`src/rtl/riscv_seq_pkg.sv`:
```
// ============================================================================
// Module      : riscv_seq_pkg
// Description : Shared state encoding, trap causes and strobe bundle for the
//               multicycle sequencer.
// Revision    : 1.0 - initial release
// ============================================================================
`default_nettype none

package riscv_seq_pkg;

  localparam logic [2:0] ST_IDLE    = 3'd0;
  localparam logic [2:0] ST_FETCH   = 3'd1;
  localparam logic [2:0] ST_DECODE  = 3'd2;
  localparam logic [2:0] ST_EXECUTE = 3'd3;
  localparam logic [2:0] ST_MEM     = 3'd4;
  localparam logic [2:0] ST_WB      = 3'd5;
  localparam logic [2:0] ST_TRAP    = 3'd6;

  localparam logic [1:0] CAUSE_NONE     = 2'd0;
  localparam logic [1:0] CAUSE_ILLEGAL  = 2'd1;
  localparam logic [1:0] CAUSE_TIMEOUT  = 2'd2;
  localparam logic [1:0] CAUSE_CONFLICT = 2'd3;

  typedef struct packed {
    logic mem_req;
    logic mem_we;
    logic mem_addr_sel;
    logic ir_load;
    logic reg_write;
    logic pc_write;
  } strobe_t;

endpackage

`default_nettype wire

```
`src/rtl/mem_watchdog.sv`:
```
// ============================================================================
// Module      : mem_watchdog
// Description : Counts cycles a memory request waits; flags expiry on the
//               wait cycle that reaches TIMEOUT_CYCLES.
// Revision    : 1.0 - initial release
// ============================================================================
`default_nettype none

module mem_watchdog #(
  parameter int TIMEOUT_CYCLES = 15
) (
  input  logic clk,
  input  logic rst,
  input  logic clear,
  input  logic count_en,
  output logic expired
);

  localparam int CW = $clog2(TIMEOUT_CYCLES + 1);

  logic [CW-1:0] count;

  // Expiry is combinational so a ready arriving that same cycle can still win.
  assign expired = count_en && (count == CW'(TIMEOUT_CYCLES - 1));

  always_ff @(posedge clk or posedge rst) begin
    if (rst) begin
      count <= '0;
    end else if (clear) begin
      count <= '0;
    end else if (count_en && !expired) begin
      count <= count + CW'(1);
    end
  end

endmodule

`default_nettype wire

```
`src/rtl/multicycle_sequencer.sv`:
```
// ============================================================================
// Module      : multicycle_sequencer
// Description : Multicycle instruction sequencer with shared memory port,
//               bus watchdog, sticky trap and retired-instruction counter.
// Revision    : 1.0 - initial release
// ============================================================================
`default_nettype none

module multicycle_sequencer
  import riscv_seq_pkg::*;
#(
  parameter int TIMEOUT_CYCLES = 15,
  parameter int CNT_W          = 32
) (
  input  logic             clk,
  input  logic             rst,
  input  logic             run,
  input  logic             dec_reg_write_enable,
  input  logic             dec_dmem_read_enable,
  input  logic             dec_dmem_write_enable,
  input  logic             dec_illegal,
  input  logic             mem_ready,
  output logic             mem_req,
  output logic             mem_we,
  output logic             mem_addr_sel,
  output logic             ir_load,
  output logic             reg_write,
  output logic             pc_write,
  output logic             trap,
  output logic [1:0]       trap_cause,
  output logic [CNT_W-1:0] retired,
  output logic [2:0]       state
);

  logic [2:0] next_state;
  logic [1:0] next_cause;
  strobe_t    strobes;
  logic       wd_clear;
  logic       wd_count_en;
  logic       wd_expired;

  always_comb begin
    next_state = state;
    next_cause = CAUSE_NONE;
    strobes    = '0;
    case (state)
      ST_IDLE: begin
        if (run) next_state = ST_FETCH;
      end
      ST_FETCH: begin
        strobes.mem_req = 1'b1;
        strobes.ir_load = mem_ready;
        if (mem_ready) begin
          next_state = ST_DECODE;
        end else if (wd_expired) begin
          next_state = ST_TRAP;
          next_cause = CAUSE_TIMEOUT;
        end
      end
      ST_DECODE: begin
        if (dec_illegal) begin
          next_state = ST_TRAP;
          next_cause = CAUSE_ILLEGAL;
        end else if (dec_dmem_read_enable && dec_dmem_write_enable) begin
          next_state = ST_TRAP;
          next_cause = CAUSE_CONFLICT;
        end else begin
          next_state = ST_EXECUTE;
        end
      end
      ST_EXECUTE: begin
        if (dec_dmem_read_enable || dec_dmem_write_enable) begin
          next_state = ST_MEM;
        end else if (dec_reg_write_enable) begin
          next_state = ST_WB;
        end else begin
          strobes.pc_write = 1'b1;
          next_state       = run ? ST_FETCH : ST_IDLE;
        end
      end
      ST_MEM: begin
        strobes.mem_req      = 1'b1;
        strobes.mem_addr_sel = 1'b1;
        strobes.mem_we       = dec_dmem_write_enable;
        if (mem_ready) begin
          if (dec_dmem_read_enable) begin
            next_state = ST_WB;
          end else begin
            strobes.pc_write = 1'b1;
            next_state       = run ? ST_FETCH : ST_IDLE;
          end
        end else if (wd_expired) begin
          next_state = ST_TRAP;
          next_cause = CAUSE_TIMEOUT;
        end
      end
      ST_WB: begin
        strobes.reg_write = 1'b1;
        strobes.pc_write  = 1'b1;
        next_state        = run ? ST_FETCH : ST_IDLE;
      end
      ST_TRAP: begin
        next_state = ST_TRAP;
      end
      default: begin
        next_state = ST_IDLE;
      end
    endcase
  end

  // Any state change restarts the wait count, covering entry to FETCH and MEM.
  assign wd_clear    = (next_state != state);
  assign wd_count_en = strobes.mem_req && !mem_ready;

  mem_watchdog #(
    .TIMEOUT_CYCLES(TIMEOUT_CYCLES)
  ) u_watchdog (
    .clk     (clk),
    .rst     (rst),
    .clear   (wd_clear),
    .count_en(wd_count_en),
    .expired (wd_expired)
  );

  always_ff @(posedge clk or posedge rst) begin
    if (rst) begin
      state      <= ST_IDLE;
      trap_cause <= CAUSE_NONE;
      retired    <= '0;
    end else begin
      state <= next_state;
      if (state != ST_TRAP && next_state == ST_TRAP) trap_cause <= next_cause;
      if (strobes.pc_write) retired <= retired + CNT_W'(1);
    end
  end

  assign mem_req      = strobes.mem_req;
  assign mem_we       = strobes.mem_we;
  assign mem_addr_sel = strobes.mem_addr_sel;
  assign ir_load      = strobes.ir_load;
  assign reg_write    = strobes.reg_write;
  assign pc_write     = strobes.pc_write;
  assign trap         = (state == ST_TRAP);

endmodule

`default_nettype wire

```
`config.mk`:
```
export PLATFORM = ihp-sg13g2
export DESIGN_NAME = multicycle_sequencer
export DESIGN_NICKNAME = d
export VERILOG_FILES = /design/src/rtl/riscv_seq_pkg.sv /design/src/rtl/mem_watchdog.sv /design/src/rtl/multicycle_sequencer.sv
export SDC_FILE = /design/constraint.sdc
export NUM_CORES = 1
export LEC_CHECK = 0
export BUFFER_PORTS_ARGS = -buffer_cell sg13g2_buf_2
export CAP_MARGIN = 20
export CORE_MARGIN = 20
export CORE_UTILIZATION = 40
export DETAILED_ROUTE_END_ITERATION = 6
export PLACE_DENSITY = 0.73
export SLEW_MARGIN = 10
export SYNTH_ARGS = -nofsm -noshare
export SYNTH_HDL_FRONTEND = slang
export SYNTH_SLANG_ARGS = --single-unit
```
`constraint.sdc`:
```
create_clock -name clk -period 2.81 [get_ports clk]
set_input_delay 0.562 -clock clk [delete_from_list [all_inputs] [get_ports clk]]
set_output_delay 0.562 -clock clk [all_outputs]
set_load 0.005 [all_outputs]
```
=== Word-level counts from Yosys, hierarchy flattened ===
Cells that the tools add are included.
Widths: inputs -> output; s select.

* Register bits after elaboration: 41
* Input bits: 8
* Word-level logic and storage cells: 54

* $add $sub $neg: 2
* Equal/unequal tests: 10
* Muxes and demuxes: 27
* Reduce and logical (&&, ||, !) cells: 11

{| class="wikitable"
|+ Operator list
! cell !! count
|-
| $add 32x1->32 const B || 1
|-
| $mux 3 || 9
|-
| $pmux 3 s7 || 1
|-
| $eq 3x3->1 const B || 4
|-
| $mux 2 || 5
|-
| $mux 1 || 8
|-
| $mux 4 || 2
|-
| $eq 3x2->1 const B || 2
|-
| $logic_and 1x1->1 || 5
|-
| $add 4x1->4 const B || 1
|-
| $eq 4x4->1 const B || 1
|-
| $pmux 2 s2 || 1
|-
| $eq 3x1->1 const B || 1
|-
| $logic_not 3->1 || 1
|-
| $ne 3x3->1 || 1
|-
| $ne 3x3->1 const B || 1
|-
| $pmux 1 s3 || 1
|-
| $logic_not 1->1 || 2
|-
| $reduce_bool 2->1 || 1
|-
| $reduce_or 2->1 || 1
|-
| $logic_or 1x1->1 || 1
|}

=== Depth between registers and ports, before layout ===
Gate-level depths: netlist (run 1).

* Word-level depth: 10
* Mapped depth: 7
* Depth with buffers taken out: 5

=== By module ===
Synthesis (run 1) repeated with hierarchy kept, for this count alone.

* Cell total of the unflattened synthesis: 229
* Area, all modules: 3964.4 um^2

{| class="wikitable"
|+ Modules (own cells, without submodules)
! module !! instances !! cells an instance !! area an instance (um^2)
|-
| multicycle_sequencer || 1 || 209 || 3617.9
|-
| mem_watchdog || 1 || 20 || 346.6
|}

=== Worst setup path after synthesis (run 1) ===
No wires, ideal clock.

* Path type: input port to flip-flop
* Start: input port dec_dmem_read_enable
* End: register retired[19]
* Arrival time: 1308 ps
* Data required time: 2687 ps
* Setup slack: 1379 ps
* Stages: 6
* Path through: or2_1 > or4_1 > a21oi_2 > buf_8 > nand4_1 > xnor2_1

* Word-level cells in the longest chain between the ends: 3
* Elaborated cells between the ends (all ways): 5

{| class="wikitable"
|+ RTL lines
! what !! line !! text
|-
| start, declared || multicycle_sequencer.sv:19 || <nowiki>input logic dec_dmem_read_enable,</nowiki>
|-
| $mux 1 / $logic_or 1x1->1 (equally long branches) || multicycle_sequencer.sv:86, multicycle_sequencer.sv:72 ||
|-
| $mux 1, on equally long branches || multicycle_sequencer.sv:85, multicycle_sequencer.sv:72 ||
|-
| $pmux 1 s3 (*) || multicycle_sequencer.sv:46 || <nowiki>case (state)</nowiki>
|-
| end signal, assigned || multicycle_sequencer.sv:133 || <nowiki>if (strobes.pc_write) retired <= retired + CNT_W'(1);</nowiki>
|-
| end, declared || multicycle_sequencer.sv:31 || <nowiki>output logic [CNT_W-1:0] retired,</nowiki>
|}

Mark *: on every way between the ends. The rest lies on a longest branch, timed or not.
A chain may end at the register's enable or synchronous reset.

=== Worst setup path in the final report (run 1) ===
* Start: input port dec_dmem_read_enable
* End: output port pc_write

* Word-level cells in the longest chain between the ends: 3
* Elaborated cells between the ends (all ways): 5

{| class="wikitable"
|+ RTL lines
! what !! line !! text
|-
| $mux 1 / $logic_or 1x1->1 (equally long branches) || multicycle_sequencer.sv:86, multicycle_sequencer.sv:72 ||
|-
| $mux 1, on equally long branches || multicycle_sequencer.sv:85, multicycle_sequencer.sv:72 ||
|-
| $pmux 1 s3 (*) || multicycle_sequencer.sv:46 ||
|-
| end, declared || multicycle_sequencer.sv:28 || <nowiki>output logic pc_write,</nowiki>
|}

Marks and branches as above.

==> results of run 1 <==
## sequential cells by signal, indices dropped and copies added, names as in the netlist
register and count:
trap_cause 2, state 3, retired 32, u_watchdog.count 4
## layout make-up
cell class              instances  area, um^2
repair buffers                 66         572
fillers                       594        4810
multi-input cells             162        1780
inverters                      17        92.5
flip-flops and latches         41        2010
clock buffers                   9         131
clock inverters                 7        38.1
## through the flow
stage | area, um^2 | hold WS [ns] | instances | setup slack [ns]
floorplan | 4020 | 0.268 | 228 | 1.33
global placement | 4460 | 0.269 | 286 | 1.11
detailed placement | 4460 | 0.281 | 286 | 1.08
CTS | 4620 | 0.292 | 302 | 1.15
global route | 4620 | 0.302 | 302 | 1.07
finish | 4620 | 0.289 | 302 | 1.16
## metal layers
metal,track usage [%],up-vias
Metal1,-,959
Metal3,8.78,27
Metal2,12.9,774
Metal4,0.214,3
Metal5,0,-
## worst max-delay path, delay by kind of cell
family | cells | cell delay (ns)
buffers and inverters | 2 | 0.16
AOI/OAI and AO/OA | 1 | 0.15
and+or+nand+nor | 2 | 0.22
## cells in the final DEF, fill, tap and decap left out, types with 3 or more instances in the layout
cell      instances
a22oi_1           3
inv_1            24
and3_1            6
nand4_1          13
nand3_1          11
buf_4             9
xnor2_1          30
buf_1            15
a21o_1            4
a221oi_1          4
nor2_1           12
nand3b_1          3
or2_1             3
dfrbpq_1         41
o21ai_1          10
and4_1            4
xor2_1            6
a21oi_1           7
nand2_1          14
and2_1           10
nand2b_1          7
buf_2            51
nor3_1            6
## synthesized netlist by cell type, types with 6 or more instances
cell,count
dfrbpq_1,41
xnor2_1,30
inv_1,17
nand2_1,14
nand4_1,13
nor2_1,12
nand3_1,11
and2_1,10
o21ai_1,10
a21oi_1,7
nand2b_1,7
and3_1,6
nor3_1,6
xor2_1,6
## power by group
part	internal, mW	switching (mW)
logic	0.156	0.199
clock network	0.125	0.133
registers	0.895	0.0500
## how the worst max path moves through the flow
stage | from | end | slack (ns) | cells past startpoint
CTS | dec_dmem_read_enable | pc_write | 1.15 | 5
detailed placement | dec_dmem_read_enable | retired[21]$_DFFE_PP0P_ | 1.08 | 7
global route | state[1]$_DFF_PP0_ | pc_write | 1.07 | 5
global placement | dec_dmem_read_enable | retired[14]$_DFFE_PP0P_ | 1.11 | 7
floorplan | rst | retired[0]$_DFFE_PP0P_ | 1.33 | 1
finish | dec_dmem_read_enable | pc_write | 1.16 | 5
## kinds of logic (layout without fill, tap and decap cells)
| group | after synthesis | after routing | share of synthesized area, % |
|---|---|---|---|
| AO/OA/AOI/OAI | 29 | 29 | 7.71 |
| AND/OR/NAND/NOR | 97 | 97 | 23.6 |
| flip-flops | 41 | 41 | 50.0 |
| buffers and inverters | 25 | 99 | 5.69 |
| XOR/XNOR | 36 | 36 | 13.0 |
==> results.md, run 1 <==
* Status: completed
* Tightest Pin Transition at 0.295 ns
* DR top layer: Metal5
* Post-synth top area share at between 40 and 50%
* Slew margin rel. at roughly nine tenths
* Worst reg2reg setup slack at between 1 and 1.5 ns
* Metal3 routed WL at 3440 um
* Setup Skew at 0.00600 ns
* Post-Syn Area at 4020 um^2
* Diodes inserted at 0
* Worst r2r src: state[2]$_DFF_PP0_
* PD cells at 337 nW/um^2
* Worst r2r path cells at 6
* CP Cell Sequence: buf_2 > or2_1 > nor2_1 > a21o_1 > buf_2
* Finish-stage setup viols at 0
* Max-fanout violation count at 0
* WL Metal2 at 3880 um
* Yosys cell types at 29
* Worst skew pair latency at 0.22 ns
* CTS resizes at 0
* Gr usage total at 5.34%
* Global-route wire length before repair at 11700 um
* Tap Cells at 0
* Critical path's slowest cell: a21o_1
* Syn Inst Count at 228
* Antenna-violating nets left at 0
* Die height at 140 um
* Detailed-route via count at 1763
* Main synth FF type: dfrbpq_1
* DRC at 0
* # clock sinks at between 40 and 50
* Hold WC Path Type: reg2reg
* Leak Pwr at 313 nW
* Max FO, Critical Path at 5
* Max clock buf depth at 2
* Wire length on Metal4 at 165 um
* Fraction of layout cells with a size suffix above 1 at a little over a fifth
* PortBufs at just over 50
* Startpoint Class: input port
* Max Cap Viol at 0
* Post-DP HPWL at 5980 um
* Wire length per cell at 24.8 um
* Fin util at 49.0%
* Final GP Congestion at 0.534
* Vias in the first global route at approximately 1900
* Yosys reg bits at 41
* Top area cells in the synthesized netlist: dfrbpq_1, xnor2_1, nand4_1
* Final min period at 1.65 ns
* Yosys top cell by area: dfrbpq_1
* Cell Rows at 25
* Core ar. at about 9400 um^2
* DIE AREA at 19700 um^2
* Syn_area_per_cell at around 18 um^2
* Synthesized Nets at 236
* I/O Pins at 52
* Arr. time, crit path at 1.09 ns
* Worst hold start: retired[9]$_DFFE_PP0P_
* Most frequent CP cell: buf_2
* Period utilisation layout at 58.8%
* Global route total overflow at 0
* R2R Path End: retired[14]$_DFFE_PP0P_
* Starting DRC count in detailed routing at 63
* VDD IR max at ~2.9 mV
* Hold path endpoint: retired[9]$_DFFE_PP0P_
* Width of the die at 140 um
* Effective utilization at floorplan at 42.6%
* Post-synthesis sequential area ratio at 50.0%
* Power Total at roughly 1.6 mW
* DR pass1 iterations at 4
* CTS tree: done
* Layout Nets at 305
* Initial antenna violation count at 0
* # hold bufs at CTS at 0
* Post-Route WL at 7490 um
* CTS Buf Count at 9
* RSZ-0062 raised after global routing: false
* CTS clk-pin slew, worst paths at 0.04 ns
* Worst endpoint required time at 2.25 ns
* Largest net degree at the start of global routing at 9
* Fin. max-slew vios at 0
* Crit-path max cell delay at about 0.15 ns
* Vias/cell at 5.84
* Area Overhead vs Synth at 15.0%
* Achievable Freq at 605 MHz
* Worst Setup End Kind: output pin
* Warnings, synthesis at 1
* Post-CTS setup buffer count at 0
* Root Buffer: buf_4
* Setup TNS at 0 ns
* Hold Vio Cnt, Final at 0
* H-Tree Depth at 3
* Kind of critical path: in2out
* Hold Path Depth at 1
Note: power is estimated with default switching activity, not from simulation.
==> run 2, diff against run 1 <==
==> constraint.sdc (replaced) <==
create_clock -name clk -period 1.65 [get_ports clk]
set_input_delay 0.33 -clock clk [delete_from_list [all_inputs] [get_ports clk]]
set_output_delay 0.33 -clock clk [all_outputs]
set_load 0.005 [all_outputs]
==> results.md, run 2 (same netlist as run 1, synthesis figures left out) <==
* Max Cap Viol at 0
* VDD IR max at 5.19 mV
* Effective utilization at floorplan at 42.6%
* CTS tree: done
* Starting DRC count in detailed routing at 126
* Final min period at 1.53 ns
* Regs by FF count: retired x32, u_watchdog.count x4, state x3
* CTS resizes at 0
* DR pass1 iterations at 4
* Diodes inserted at 0
* CTS clk-pin slew, worst paths at ~0.05 ns
* Worst Setup End Kind: output pin
* Most frequent cells in the layout: buf_2, dfrbpq_1, xnor2_1
* Max clock buf depth at 2
* RSZ-0062 raised after global routing: false
* Fraction of layout cells with a size suffix above 1 at roughly 21%
* Reg with most FFs: retired
* Vias/cell at 5.97
* Antenna-violating nets left at 0
* Achievable Freq at 653 MHz
* Vias in the first global route at around 2000
* Finish-stage setup viols at 0
* Period utilisation layout at between 90% and 100%
* FILL cells at 585
* Width of the die at 140 um
* Arr. time, crit path at 1.20 ns
* Wire length per cell at 24.3 um
* I/O Pins at between 50 and 60
* Inst Count DP at just under 300
* DRC at 0
* DIE AREA at 19700 um^2
* Layout Nets at 310
* Fin. max-slew vios at 0
* H-Tree Depth at 3
* Root Buffer: buf_4
* Max FO, Critical Path at 7
* # clock sinks at 41
* Commonest non-fill, non-tap cell in the layout: buf_2
* Layout Cells excl Fill at 307
* Post-Route WL at 7470 um
* Worst reg2reg setup slack at about 0.25 ns
* Max-fanout violation count at 0
* PD cells at around 570 nW/um^2
* Startpoint Class: flop
* Status: completed
* Largest net degree at the start of global routing at 9
* Post-DP HPWL at slightly below 6000 um
* Setup Skew at between 0.005 and 0.006 ns
* Global-route wire length before repair at 12000 um
* Post-CTS setup buffer count at 0
* Detailed-route via count at 1833
* Final GP Congestion at 0.530
* Worst endpoint required time at 1.32 ns
* Kind of critical path: reg2out
* # hold bufs at CTS at 0
* Leak Pwr at 316 nW
* Tap Cells at 0
* Max reg flops at 32
* Core ar. at 9430 um^2
* Initial antenna violation count at 0
* Hold Vio Cnt, Final at 0
* Setup TNS at 0 ns
* Area Overhead vs Synth at 16.0%
* Die height at 140 um
* Hold WC Path Type: reg2reg
* CTS Buf Count at 9
* Tightest Pin Transition at 0.316 ns
* Global route total overflow at 0
* Cell Rows at 25
* Gr usage total at 5.45%
* Slew margin rel. at 87.4%
* PortBufs at 51
* Worst skew pair latency at 0.23 ns
-- run 2: cell type report --
class	count	area, um^2	area share [%]
Sequential cell	41	2010	43.1
Multi-Input combinational cell	162	1780	38.2
Timing Repair Buffer	71	611	13.1
Clock buffer	9	131	2.80
Inverter	17	92.5	1.98
Clock inverter	7	38.1	0.817
-- run 2: per-layer routing --
metal	routed length (um)	GRT usage, %	up-vias
Metal4	51	0	0
Metal2	3830	12.8	842
Metal1	-	-	979
Metal3	3590	9.40	12
Metal5	0	0	-
-- run 2: worst paths after layout --
path | startpoint | endpoint | depth (start not counted)
max | state[0]$_DFF_PP0_ | mem_req | 4
max reg2reg | state[0]$_DFF_PP0_ | u_watchdog.count[0]$_DFFE_PP0P_ | 6
min | retired[31]$_DFFE_PP0P_ | retired[31]$_DFFE_PP0P_ | 1
min reg2reg | retired[31]$_DFFE_PP0P_ | retired[31]$_DFFE_PP0P_ | 1
max in group asynchronous | rst | retired[4]$_DFFE_PP0P_ | 4
min in group asynchronous | rst | retired[16]$_DFFE_PP0P_ | 2
-- run 2: power by group --
| part | total (mW) | switching (mW) | internal (mW) |
|---|---|---|---|
| Combinational | 0.617 | 0.344 | 0.272 |
| Sequential | 1.60 | 0.0777 | 1.52 |
| Clock | 0.444 | 0.231 | 0.213 |
| Total | 2.66 | 0.653 | 2.01 |
-- run 2: critical path, cell delays in order (launching register included) --
cell	delay, ns
dfrbpq_1	0.25
buf_1	0.16
xor2_1	0.26
nor2b_1	0.20
buf_2	0.11
-- run 2: through the flow --
stage / worst slack [ns] / instance area, um^2 / util [%] / hold WS (ns) / power [mW]
after floorplan: 0.398 / 4020 / - / 0.268 / 2.01
after global placement: 0.228 / 4500 / 47.7 / 0.270 / 2.24
after detailed placement: 0.174 / 4500 / 47.7 / 0.270 / 2.24
after CTS: 0.137 / 4660 / 49.4 / 0.284 / 2.69
after global routing: 0.0568 / 4660 / 49.4 / 0.291 / 2.81
final: 0.119 / 4660 / 49.4 / 0.282 / 2.66
